[config.mk]
export PLATFORM = ihp-sg13g2
export DESIGN_NAME = seven_seg_mux_ndigit
export DESIGN_NICKNAME = d
export VERILOG_FILES = /design/src/rtl/seven_seg_mux_ndigit.sv
export SDC_FILE = /design/constraint.sdc
export NUM_CORES = 1
export LEC_CHECK = 0
export ABC_AREA = 0
export ABC_CLOCK_PERIOD_IN_PS = 1850
export BUFFER_PORTS_ARGS = -buffer_cell sg13g2_buf_4
export CAP_MARGIN = 20
export CORE_MARGIN = 22
export CORE_UTILIZATION = 62
export DETAILED_ROUTE_END_ITERATION = 12
export PLACE_DENSITY = 0.85
export SETUP_SLACK_MARGIN = 0.02
export SLEW_MARGIN = 10
export SYNTH_ARGS = -nofsm -noshare
export SYNTH_HDL_FRONTEND = slang
export SYNTH_SLANG_ARGS = --single-unit
export TNS_END_PERCENT = 5
[constraint.sdc]
create_clock -name clk -period 1.85 [get_ports clk]
set_input_delay 0.185 -clock clk [delete_from_list [all_inputs] [get_ports clk]]
set_output_delay 0.185 -clock clk [all_outputs]
set_load 0.005 [all_outputs]
[src/rtl/seven_seg_mux_ndigit.sv]
// Multiplexed common-anode 7-segment driver for an N-digit packed BCD bus.
// Scans one digit per refresh slot with blanking and a once-per-scan input snapshot.
module seven_seg_mux_ndigit #(
  parameter int N_DIGITS     = 3,
  parameter int REFRESH_DIV  = 50000,
  parameter int BLANK_CYCLES = 500
) (
  input  logic                  clk,
  input  logic                  rst,
  input  logic [4*N_DIGITS-1:0] BCD,
  input  logic [N_DIGITS-1:0]   dp_mask,
  input  logic                  lz_blank,
  output logic [6:0]            seg_n,
  output logic                  dp_n,
  output logic [N_DIGITS-1:0]   anode_n
);

  localparam int CW = (REFRESH_DIV > 1) ? $clog2(REFRESH_DIV) : 1;
  localparam int SW = (N_DIGITS > 1) ? $clog2(N_DIGITS) : 1;

  logic [CW-1:0]           cnt;
  logic [SW-1:0]           sel;
  logic [4*N_DIGITS-1:0]   snap;
  logic                    first;

  logic                    tick;
  logic                    last_sel;
  logic [3:0]              digit;
  logic                    dp_sel;
  logic [N_DIGITS-1:0]     anode_sel;
  logic                    upper_zero;
  logic                    digit_blank;
  logic                    in_blank_window;
  logic [N_DIGITS-1:0]     anode_next;
  logic [6:0]              seg_next;
  logic                    dp_next;

  function automatic logic [6:0] decode(input logic [3:0] d);
    case (d)
      4'd0:    decode = 7'h40;
      4'd1:    decode = 7'h79;
      4'd2:    decode = 7'h24;
      4'd3:    decode = 7'h30;
      4'd4:    decode = 7'h19;
      4'd5:    decode = 7'h12;
      4'd6:    decode = 7'h02;
      4'd7:    decode = 7'h78;
      4'd8:    decode = 7'h00;
      4'd9:    decode = 7'h10;
      default: decode = 7'h3F;
    endcase
  endfunction

  assign tick     = (cnt == CW'(REFRESH_DIV - 1));
  assign last_sel = (sel == SW'(N_DIGITS - 1));

  always_comb begin
    digit       = 4'd0;
    dp_sel      = 1'b0;
    anode_sel   = '1;
    upper_zero  = 1'b1;
    digit_blank = 1'b0;
    // Walk from the most significant digit down so upper_zero covers digits i..N-1.
    for (int i = N_DIGITS - 1; i >= 0; i--) begin
      upper_zero = upper_zero && (snap[4*i +: 4] == 4'd0);
      if (sel == SW'(i)) begin
        digit        = snap[4*i +: 4];
        dp_sel       = dp_mask[i];
        anode_sel[i] = 1'b0;
        digit_blank  = lz_blank && (i != 0) && upper_zero;
      end
    end
    in_blank_window = (cnt < CW'(BLANK_CYCLES));
    anode_next      = (in_blank_window || digit_blank) ? '1 : anode_sel;
    seg_next        = digit_blank ? 7'h7F : decode(digit);
    dp_next         = (anode_next == '1) ? 1'b1 : ~dp_sel;
  end

  always_ff @(posedge clk) begin
    if (!rst) begin
      cnt     <= '0;
      sel     <= '0;
      snap    <= '0;
      first   <= 1'b1;
      seg_n   <= 7'h7F;
      dp_n    <= 1'b1;
      anode_n <= '1;
    end else begin
      cnt <= tick ? '0 : cnt + CW'(1);
      if (tick) begin
        sel <= last_sel ? '0 : sel + SW'(1);
      end
      // Reloading only at the end of a full scan keeps a counter carry from tearing the display.
      if (first || (tick && last_sel)) begin
        snap <= BCD;
      end
      first   <= 1'b0;
      seg_n   <= seg_next;
      dp_n    <= dp_next;
      anode_n <= anode_next;
    end
  end

endmodule
Word level (Yosys, flattened, before mapping)
Memory sizes are Yosys's and may differ from the RTL's. A register that Yosys moved wholly into a read port is not among the register bits.
Index checks and enable logic that the tools add are counted.

storage, ports and cells
  register bits = 35
  bits in read-only memories = 112
  output and inout port bits = 11
  memories kept = 1

cells by class
  $add $sub $neg = 2
  order comparisons = 1
  equality and inequality tests = 4
  multiplexer cells = 15
  bitwise logic cells = 2
  reductions and logical operators = 12

memories
  memory           depth  bits a word  rd ports  clocked after memory_dff  write ports  line  source
  (no name shown)  16     7            1         1                         0            39    case (d)

operator list
  cell                                                 number
  adder 16 x 1 -> 16 bit, second input constant        1
  == test 16 bit, second input constant                1
  < comparator 16 x 9 -> 1 bit, second input constant  1
  2-to-1 mux 4 bit                                     3
  2-to-1 mux 1 bit                                     10
  zero test 4 bit                                      2
  OR reduction 2 bit                                   3
  logical AND 1 bit                                    4
  == test 3 bit, second input constant                 1
  2-to-1 mux 3 bit                                     1
  adder 2 x 1 -> 2 bit, second input constant          1
  == test 2 x 1 -> 1 bit, second input constant        1
  == test 2 bit, second input constant                 1
  zero test 2 bit                                      1
  logical OR 1 bit                                     2
  2-to-1 mux 2 bit                                     1
  inverter 1 bit                                       2

Longest topological paths before layout
  depth after elaboration = 9
  gate-level depth with buffers = 7
  mapped depth without buffers = 5

Least setup slack after synthesis
Ideal clock, no wire load.

  path type = register to register
  start = register cnt[2]
  end = register cnt[14]
  library setup time = 0.121 ns
  arrival = 0.983 ns
  required time = 1.729 ns
  path slack = 0.745 ns
  stages on the path, launching flop included = 8
  buffers on the path = 2
  cells stage by stage = dfrbpq_1 > and4_1 > buf_8 > and4_1 > buf_2 > nand4_1 > xor2_1 > nor2_1

on the way
  longest elaborated chain between the ends = 2
  elaborated cells on any way between the ends = 3
  classes of those cells = add/sub (1); eq/ne (1); reduce/logical (1)

RTL lines
  what                                                            line  source
  from (decl)                                                     21    logic [CW-1:0] cnt;
  from (signal assigned)                                          89    cnt <= tick ? '0 : cnt + CW'(1);
  branches (longest 2 deep; another with adder 16 x 1 -> 16 bit)  --

Parallel ways; which one is timed is not known.
A chain may end at the register's enable or synchronous reset.

Final worst setup path
  start = register sel[1]
  end = register seg_n[3]

on the way
  longest elaborated chain between the ends = 5
  elaborated cells on any way between the ends = 10
  classes of those cells = eq/ne (2); mux (6); reduce/logical (2)

RTL lines
  what                                 line  source
  from (decl)                          22    logic [SW-1:0] sel;
  from (signal assigned)               91    sel <= last_sel ? '0 : sel + SW'(1);
  == test 2 bit                        66    if (sel == SW'(i)) begin
  2-to-1 mux 1 bit (3 in a row)        66
  OR reduction 2 bit (no source line)  --
  to (decl)                            13    output logic [6:0] seg_n,

Several ways; a longest one is shown, not always the timed one.

==> out/results.tsv <==
metric	value	unit
number of H-tree levels	3	
Slowest-stage cell, CP	dfrbpq_1	
Metal2 WL	3080	um
PwrDens	378	mW/mm^2
skew final	0.00337	ns
Layout Nets	308	
CP Capture Type	flop	
fraction of final layout cells sized beyond drive strength 1	15.3	%
reg2reg path depth	7	
max-fanout violation count	0	
first-pass GRT wire length	9430	um
CTS Hold Bufs	0	
initial drt markers	43	
Max IR drop VDD	0.00295	V
DR WL/cell	19.7	um
largest net degree at the start of global routing	9	
Top Metal Used	Metal4	
number of cell rows	20	
setup violators final	0	
Final Max Tran Viols	0	
port bufs	28	
f_max	694	MHz
worst path required time	1.96	ns
clk sinks	42	
Via density	5.28	
Die H	124	um
Worst setup SP type	flop	
Final min period	1.44	ns
total grt overflow	0	
Final period util	77.9	%
HP Class	in -> reg	
Worst Path Arrival	1.55	ns
Worst-path clk slew	0.04	ns
antenna violations before repair	0	
# Post-CTS Setup Buffers	0	
count leader, synth	dfrbpq_1	
Die Wd	124	um
gr usage total	5.50	%
# Max-Cap Violations	0	
Antenna diodes	0	
Worst-Skew Late Latency	0.22	ns
Synth Warn #	1	
Synth Register Bits	42	
wire length on Metal3	2650	um
worst-path maximum fanout	8	
Placeable Area	0.00599	sq mm
# DRC	0	
Synth Instances	212	
Yosys top cell by area	dfrbpq_1	
Ports	29	
tap cells	0	
Cells on Worst Hold Path	3	
final worst slack	0.410	ns
worst-case clock buffer depth	2	
most frequent cell on the critical path	buf_1	
Main synth FF type	dfrbpq_1	
Tot Pwr	1.78	mW
GPL Wtd Cong	0.513	
Syn Std Cell Area	0.00393	sq mm
drt total wl	5780	um
DR pass1 iterations	4	
die area	0.0153	sq mm
WS Path Type	reg -> reg	
top post-synthesis cells by count	42 x dfrbpq_1, 27 x and2_1, 20 x nor2_1	
Initial Util	65.7	%
vias	1553	
setup TNS	0	ns
Avg Cell Area, Syn	18.5	sq um
Post-CTS Resized	0	
Crit path largest cell delay	0.26	ns
post-synthesis cell type count	35	
Max-slew headroom	84.1	%
Yosys top cell area share	52.3	%
ANT nets after route	0	
vias in the first global route	1571	
Fin. Hold Viols	0	
ranking of synthesized cells by area	dfrbpq_1 52%, mux2_1 7.4%, and2_1 6.2%	
RSZ-0062 raised after global routing	false	
Leak	104	nW
worst-margin pin slew	0.399	ns
wire length on Metal4	52	um
crit-path cells	buf_1 -> mux2_1 -> a22oi_1 -> buf_1 -> nand2_1 -> a221oi_1 -> o21ai_1	
dpl ws	0.444	ns
Fillers	266	
status	complete, no violations	
Layout Area Growth over Synthesis	19.8	%
sequential area share after synthesis	52.3	%
clock root buffer	buf_4	
TritonCTS clock tree	done	
DP Wirelength	4430	um
CTS buffer count	9	
==> state kept, by name (all words and copies together) (netlist names) <==
register and count:
cnt 16, snap 12, seg_n 7, anode_n 3, sel 2, dp_n 1, first 1
==> worst max-delay path: cells and delay by family (launching register included) <==
kind            cells  cell delay (ns)
buf+inv             2             0.34
simple gates        1             0.13
compound gates      3             0.41
flops               1             0.26
mux                 1             0.18
==> metrics by stage <==
stage	util, %	hold slack, ns	instances	cell area [sq um]
2_1_floorplan	-	0.277	253	4230
3_3_place_gp	76.0	0.304	279	4550
3_5_place_dp	76.0	0.334	279	4550
4_1_cts	78.7	0.197	294	4710
5_1_grt	78.7	0.189	294	4710
6_report	78.7	0.210	294	4710
==> cell type report <==
type,count,area (sq um),share of cell area [%]
sequential,42,2060,43.7
multi-input combinational,152,1680,35.7
timing repair buffer,38,479,10.2
tie,42,305,6.47
clock buffer,9,131,2.77
clock inverter,6,32.7,0.693
inverter,5,27.2,0.578
==> power breakdown <==
group | internal [mW] | total, mW | switching, mW
logic | 0.0728 | 0.129 | 0.0563
registers | 1.25 | 1.26 | 0.0143
clock network | 0.188 | 0.390 | 0.202
total | 1.51 | 1.78 | 0.273
==> logic make-up after synthesis <==
| logic type | Yosys count | share of synthesized area [%] |
|---|---|---|
| other cells | 1 | 0.185 |
| xor+xnor | 15 | 5.54 |
| flops | 42 | 52.3 |
| simple gates | 93 | 21.9 |
| mux | 18 | 8.40 |
| compound gates | 26 | 6.92 |
| buf+inv | 17 | 4.75 |
==> final timing paths <==
path,end,slack [ns],from
setup / recovery,seg_n[3]$_SDFF_PP1_,0.41,sel[1]$_SDFFE_PN0P_
hold / removal,dp_n$_SDFF_PP1_,0.21,dp_mask[1]
setup reg to reg,seg_n[3]$_SDFF_PP1_,0.41,sel[1]$_SDFFE_PN0P_
hold reg to reg,cnt[10]$_SDFF_PP0_,0.35,cnt[10]$_SDFF_PP0_
==> routing by layer <==
metal	vias up	GRT usage, %
Metal2	671	14.2
Metal1	865	-
Metal5	-	0
Metal3	17	8.54
Metal4	0	0
==> cells in the final DEF (no fill, tap or decap), types with 2 or more instances in the layout <==
cell / count
nand2b_1: 4
nor4_1: 3
a21oi_1: 7
nor2_1: 20
nor2b_1: 2
buf_1: 10
nand3_1: 5
nand3b_1: 2
a21o_1: 4
mux2_2: 2
nand2_1: 11
and2_1: 27
o21ai_1: 7
tiehi: 42
or2_1: 4
inv_1: 11
dfrbpq_1: 42
xor2_1: 11
and4_1: 3
xnor2_1: 4
a22oi_1: 6
buf_4: 37
nand4_1: 4
mux2_1: 16
No activity file was read; power rests on OpenSTA's default activity.
